==> src/rtl/mux_2to1.sv <==
// rtl/mux_2to1.sv - registered 2:1 mux with combinational tap and select-switch counter
module mux_2to1 #(
    parameter int N     = 4,
    parameter int CNT_W = 8
) (
    input  logic             clk,
    input  logic             rst_n,
    input  logic [N-1:0]     in0,
    input  logic [N-1:0]     in1,
    input  logic             sel,
    input  logic             in_valid,
    output logic [N-1:0]     out,
    output logic [N-1:0]     out_comb,
    output logic             out_valid,
    output logic             sel_q,
    output logic [CNT_W-1:0] sw_cnt
);

    // Set by the first capture after reset; a switch needs a previous sel to compare against.
    logic seen;

    // Direct select path; no clock involvement.
    always_comb begin
        out_comb = sel ? in1 : in0;
    end

    // Capture on valid input, hold otherwise; reset wins over in_valid.
    always_ff @(posedge clk) begin
        if (!rst_n) begin
            out       <= '0;
            out_valid <= 1'b0;
            sel_q     <= 1'b0;
            sw_cnt    <= '0;
            seen      <= 1'b0;
        end else begin
            out_valid <= in_valid;
            if (in_valid) begin
                out   <= out_comb;
                sel_q <= sel;
                seen  <= 1'b1;
                // Counter wraps naturally at its width.
                if (seen && (sel != sel_q)) begin
                    sw_cnt <= sw_cnt + 1'b1;
                end
            end
        end
    end

endmodule

==> config.mk <==
export PLATFORM = asap7
export DESIGN_NAME = mux_2to1
export DESIGN_NICKNAME = d
export VERILOG_FILES = /design/src/rtl/mux_2to1.sv
export SDC_FILE = /design/constraint.sdc
export NUM_CORES = 1
export LEC_CHECK = 0
export BUFFER_PORTS_ARGS = -buffer_cell BUFx4_ASAP7_75t_R
export CAP_MARGIN = 20
export CORE_MARGIN = 2
export CORE_UTILIZATION = 45
export CORNER = BC
export DETAILED_ROUTE_END_ITERATION = 10
export PLACE_DENSITY = 0.82
export SLEW_MARGIN = 20
export SYNTH_ARGS = -nofsm -noshare
export SYNTH_HDL_FRONTEND = slang
export SYNTH_SLANG_ARGS = --single-unit
==> constraint.sdc <==
# times in ps, capacitances in fF
create_clock -name clk -period 175 [get_ports clk]
set_input_delay 26.25 -clock clk [delete_from_list [all_inputs] [get_ports clk]]
set_output_delay 26.25 -clock clk [all_outputs]
set_load 10 [all_outputs]
==> results of run 1 <==
## metal layers
metal	global-route usage, %	wire [um]	vias to the layer above
M1	-	-	313
M2	6.20	73	364
M3	6.72	98	47
M4	2.75	26	16
M5	1.12	11	0
M6	0	0	0
M7	0	0	-
## flip-flops by register name, indices dropped and copies added (netlist names)
name       cells
out            4
out_valid      1
seen           1
sel_q          1
sw_cnt         8
## kinds of logic (layout without fill, tap and decap cells)
| logic type | Yosys count | count (layout) | share of synthesized area (%) |
|---|---|---|---|
| xor gates and xnor gates | 4 | 4 | 6.73 |
| buffers and inverters | 20 | 51 | 10.3 |
| DFF | 15 | 15 | 43.0 |
| AOI/OAI and AO/OA | 17 | 17 | 18.2 |
| and+or+nand+nor | 24 | 24 | 21.8 |
## area by class of cell
type	instances	area share [%]
Inverter	17	5.24
Tap cell	34	6.98
Clock buffer	4	2.05
Timing Repair Buffer	30	21.5
Sequential cell	15	30.8
Multi-Input combinational cell	45	33.5
## cells in the mapped netlist (2+ instances only)
cell type,instances
INVx1,17
DFFHQNx1,15
AND2x2,8
OA211x2,7
NAND2x1,5
OAI21x1,5
AO21x1,4
OR2x2,3
XNOR2x1,3
AND3x1,2
OR4x1,2
## report_power, final
part | switching [W] | internal (W) | leakage (nW)
logic | 0.0000400 | 0.0000313 | 6.34
registers | 0.00000362 | 0.000133 | 2.44
clock network | 0.0000409 | 0.0000305 | 0.174
total | 0.0000845 | 0.000195 | 8.95
## stage by stage
stage	hold WS [ps]	cells	power [W]	area (um^2)	worst slack (ps)
4_1_cts	14.9	145	0.000280	14.2	14.3
2_1_floorplan	29.2	80	0.000189	10.2	25.8
3_5_place_dp	48.1	141	0.000214	13.9	7.37
5_1_grt	14.4	145	0.000285	14.2	9.38
3_3_place_gp	47.7	141	0.000213	13.9	8.47
6_report	14.7	145	0.000280	14.2	14.5
## critical path, stage by stage (launching register included)
cell and delay, ps:
DFFHQNx1 46, OR2x2 22, OR4x1 48, OAI21x1 16
AND3x2 22
## worst paths after layout
kind	end	slack (ps)	cells after the start
worst max-delay path	sw_cnt[7]$_SDFFE_PN0P_	14	4
worst min-delay path	out_valid$_SDFF_PN0_	15	2
worst max register to register	sw_cnt[7]$_SDFFE_PN0P_	14	4
worst min register to register	sw_cnt[1]$_SDFFE_PN0P_	48	2
==> summary.md, run 1 <==
| Metric | Value |
|---|---|
| Outcome | complete, no violations |
| Clock latency on the worst-skew pair | just over 30 ps |
| Pin count of the biggest net entering global routing | 16 |
| Hold Violations, Final | 0 |
| Largest area contributor in the synthesized netlist | DFFHQNx1 |
| 1st-iter DRT viols | 31 |
| CTS tree | built |
| # fillers | 120 |
| Max cap viols | 0 |
| Min Tclk post-route | approximately 160 ps |
| Top cells by area, synth | DFFHQNx1 43%, OA211x2 8.0%, INVx1 7.3% |
| Setup TNS | 0 ps |
| Arrival @ worst endpoint | 185 ps |
| First-pass GRT wire length | ~350 um |
| Final Util | 65.9% |
| Reg2reg start | sw_cnt[1]$_SDFFE_PN0P_ |
| Seq/Total Area, Yosys | 43.0% |
| Layout net count | 124 |
| Gate Count Post-Synth | 80 |
| Post-synth top flop | DFFHQNx1 |
| Core Region | approximately 22 um^2 |
| Remaining Overflow, GRT | 0 |
| Most frequent cells in the layout | 29 x BUFx4, 17 x INVx1, 15 x DFFHQNx1 |
| Inserted Clock Buffers | 3 |
| Synth Register Bits | 15 |
| Avg Inst Size Synth | between 0.1 and 0.15 um^2 |
| Rel. slew slack | 83.0% |
| Worst Path Max Fanout | 8 |
| Type of origin of the critical path | flip-flop |
| Crit. Startpoint | sw_cnt[1]$_SDFFE_PN0P_ |
| CTS Buffer Depth | 2 |
| Antenna viol nets, final | 0 |
| Final wirelength | 209 um |
| Port-buffer cells | 29 |
| First drt pass iteration count | 2 |
| Share of cells above drive strength 1 | 50.5% |
| Area growth syn-to-layout | 39.5% |
| Final setup fails | 0 |
| Post-CTS setup buffer count | 0 |
| Multi-input logic area | 4.75 um^2 |
| Die Width | 8.76 um |
| Syn Std Cell Area | 10.2 um^2 |
| Gp weighted congestion | 0.506 |
| PD cells | approximately 20000 nW/um^2 |
| Commonest non-fill, non-tap cell in the layout | BUFx4 |
| Worst Hold Class | in -> reg |
| Synth warn | 1 |
| Std cell rows | 17 |
| Cell variety after synth | 20 |
| Clock Tree Root | BUFx2 |
| Syn Nets | 92 |
| Post-synth top area share | 43.0% |
| Vias in the first global route | 792 |
| Max VDD drop | 6730 uV |
| I/O pin total | 30 |
| Register area | 4.37 um^2 |
| RSZ-0062 raised after global routing | no |
| CTS sink count | 15 |
| Lkg Pwr | 8.95 nW |
| DR DRC count | 0 |
| Max-slew violation count | 0 |
| CP Class | reg -> reg |
| Hold path start | in_valid |
| Post_cts resized | 0 |
| Gr usage total | 3.42% |
| Post-DP HPWL | between 150 and 200 um |
| Die area | 76.7 um^2 |
| Worst setup EP type | flip-flop |
| Hold-fix buffers, CTS | 0 |
| Req. time, crit path | 199 ps |
| Die H | 8.76 um |
| Initial Util | between 40% and 50% |
| Clock skew | between 2 and 2.5 ps |
| Number of diodes | 0 |
| Fin crit share | between 90 and 100% |
| Max Clk Rate | 6230 MHz |
| WL per Instance | roughly 1.4 um |
| Via density | 5.10 |
| Vias post-DR | 740 |
| H-Tree Depth | 1 |
| Reg clk slew, reported paths | 20 ps |
| Async S/R FF share, synth | 0% |
| Worst Tran Pin Value | between 50 and 60 ps |
No activity file was read; power rests on OpenSTA's default activity.
==> run 2: changes to the inputs <==
PLACE_DENSITY = 0.75   (was 0.82)
==> summary.md, run 2 (same netlist as run 1, synthesis figures left out) <==
| Metric | Value |
|---|---|
| Outcome | complete, no violations |
| Post_cts resized | 0 |
| Vias in the first global route | 753 |
| 1st-iter DRT viols | 11 |
| Std cell rows | 17 |
| WL per Instance | roughly 1.5 um |
| Hold-fix buffers, CTS | 0 |
| Post-CTS setup buffer count | 0 |
| RSZ-0062 raised after global routing | no |
| Reg clk slew, reported paths | 21 ps |
| Clock skew | 2.45 ps |
| Total power | approximately 0.00031 W |
| CTS tree | built |
| Remaining Overflow, GRT | 0 |
| M2 wire length | roughly 75 um |
| R2r setup slk | about 11 ps |
| Initial Util | between 40% and 50% |
| Req. time, crit path | approximately 200 ps |
| Clock Tree Root | BUFx2 |
| Hold path start | in_valid |
| Max Clk Rate | 6110 MHz |
| Commonest non-fill, non-tap cell in the layout | BUFx4 |
| Final wirelength | 211 um |
| Core Region | between 20 and 25 um^2 |
| Pin count of the biggest net entering global routing | 16 |
| Max VDD drop | roughly 7400 uV |
| Vias post-DR | 736 |
| Gp weighted congestion | 0.513 |
| Lkg Pwr | 9.14 nW |
| Hold Crit Depth | 2 |
| Hold Violations, Final | 0 |
| Most frequent cells in the layout | 29 x BUFx4, 17 x INVx1, 15 x DFFHQNx1 |
| M4 routed WL | 26 um |
| Die area | between 70 and 80 um^2 |
| CTS sink count | 15 |
| Die Width | around 8.8 um |
| I/O pin total | 30 |
| Reg2reg start | sw_cnt[1]$_SDFFE_PN0P_ |
| Inserted Clock Buffers | 3 |
| H-Tree Depth | 1 |
| Max cap viols | 0 |
| Antenna viol nets, final | 0 |
| Arrival @ worst endpoint | 189 ps |
| Layout net count | 124 |
| PD cells | 21800 nW/um^2 |
| Via density | approximately 5 |
| Worst setup EP type | flip-flop |
| Max reg flops | 8 |
| Share of cells above drive strength 1 | 50.5% |
| Multi-input logic area | 4.75 um^2 |
| Area growth syn-to-layout | 41.1% |
| Die H | 8.76 um |
| M3 routed WL | ~96 um |
| First-pass GRT wire length | 349 um |
| DR DRC count | 0 |
| Max-slew violation count | 0 |
| # fillers | 135 |
| Reg2reg path depth | 4 |
| Worst Path Max Fanout | 8 |
| Register area | roughly 4.4 um^2 |
| Worst Hold Class | in -> reg |
| Top Registers | sw_cnt x8, out x4 |
| Type of origin of the critical path | flip-flop |
| Setup TNS | 0 ps |
| Rel. slew slack | 82.6% |
| CTS Buffer Depth | 2 |
| Worst Tran Pin Value | 55.7 ps |
| Post-DP HPWL | 185 um |
| Gr usage total | 3.54% |
| Largest register by flop count | sw_cnt |
| Min Tclk post-route | 164 ps |
| Clock latency on the worst-skew pair | about 32 ps |
| Final setup fails | 0 |
| CP Class | reg -> reg |
| Number of diodes | 0 |
| Fin crit share | 93.6% |
| First drt pass iteration count | 3 |
| Port-buffer cells | 29 |
| Hold endpoint | out_valid$_SDFF_PN0_ |
| R2R Path End | sw_cnt[7]$_SDFFE_PN0P_ |
==> run 2: changes by cell type in the layout (fill, tap and decap cells not counted) <==
cell / before / now
BUFx12: 0 / 1
BUFx2: 4 / 3
==> run 2: area by class of cell <==
type	count	area share (%)
Multi-Input combinational cell	45	33.1
Sequential cell	15	30.5
Timing Repair Buffer	30	21.2
Tap cell	34	6.90
Inverter	17	5.18
Clock buffer	4	3.15
==> run 2: how the worst max path moves through the flow <==
stage	startpoint	end	cells after the start
3_3_place_gp	sel	sw_cnt[7]$_SDFFE_PN0P_	5
6_report	sw_cnt[1]$_SDFFE_PN0P_	sw_cnt[7]$_SDFFE_PN0P_	4
4_1_cts	sw_cnt[1]$_SDFFE_PN0P_	sw_cnt[7]$_SDFFE_PN0P_	4
2_1_floorplan	sw_cnt[1]$_SDFFE_PN0P_	sw_cnt[7]$_SDFFE_PN0P_	5
3_5_place_dp	sel	sw_cnt[7]$_SDFFE_PN0P_	5
5_1_grt	sw_cnt[1]$_SDFFE_PN0P_	sw_cnt[7]$_SDFFE_PN0P_	4
==> run 2: through the flow <==
stage               instances  hold slack (ps)  util, %  cell area, um^2  setup slack, ps
floorplan                  80             29.2        -             10.2             25.8
global placement          141             47.8     64.5             13.9             8.38
detailed placement        141             49.1     64.5             13.9             6.09
CTS                       145             13.2     66.6             14.4             12.4
global route              145             12.4     66.6             14.4             6.00
finish                    145             13.0     66.6             14.4             11.2
==> run 2: worst max-delay path, stage by stage (launching register included) <==
cell,delay (ps)
DFFHQNx1,47
OR2x2,22
OR4x1,47
OAI21x1,17
AND3x2,22
==> run 2: layer usage <==
layer,part of all wire (%),track usage [%]
M2,36,6.53
M3,45,6.36
M4,12,3.01
M5,6.2,1.66
M6,0,0
M7,0,0
==> run 2: power breakdown <==
group          switching, W  internal, W   total, W
logic             0.0000399    0.0000313  0.0000712
clock network     0.0000440    0.0000616   0.000106
registers        0.00000358     0.000133   0.000137
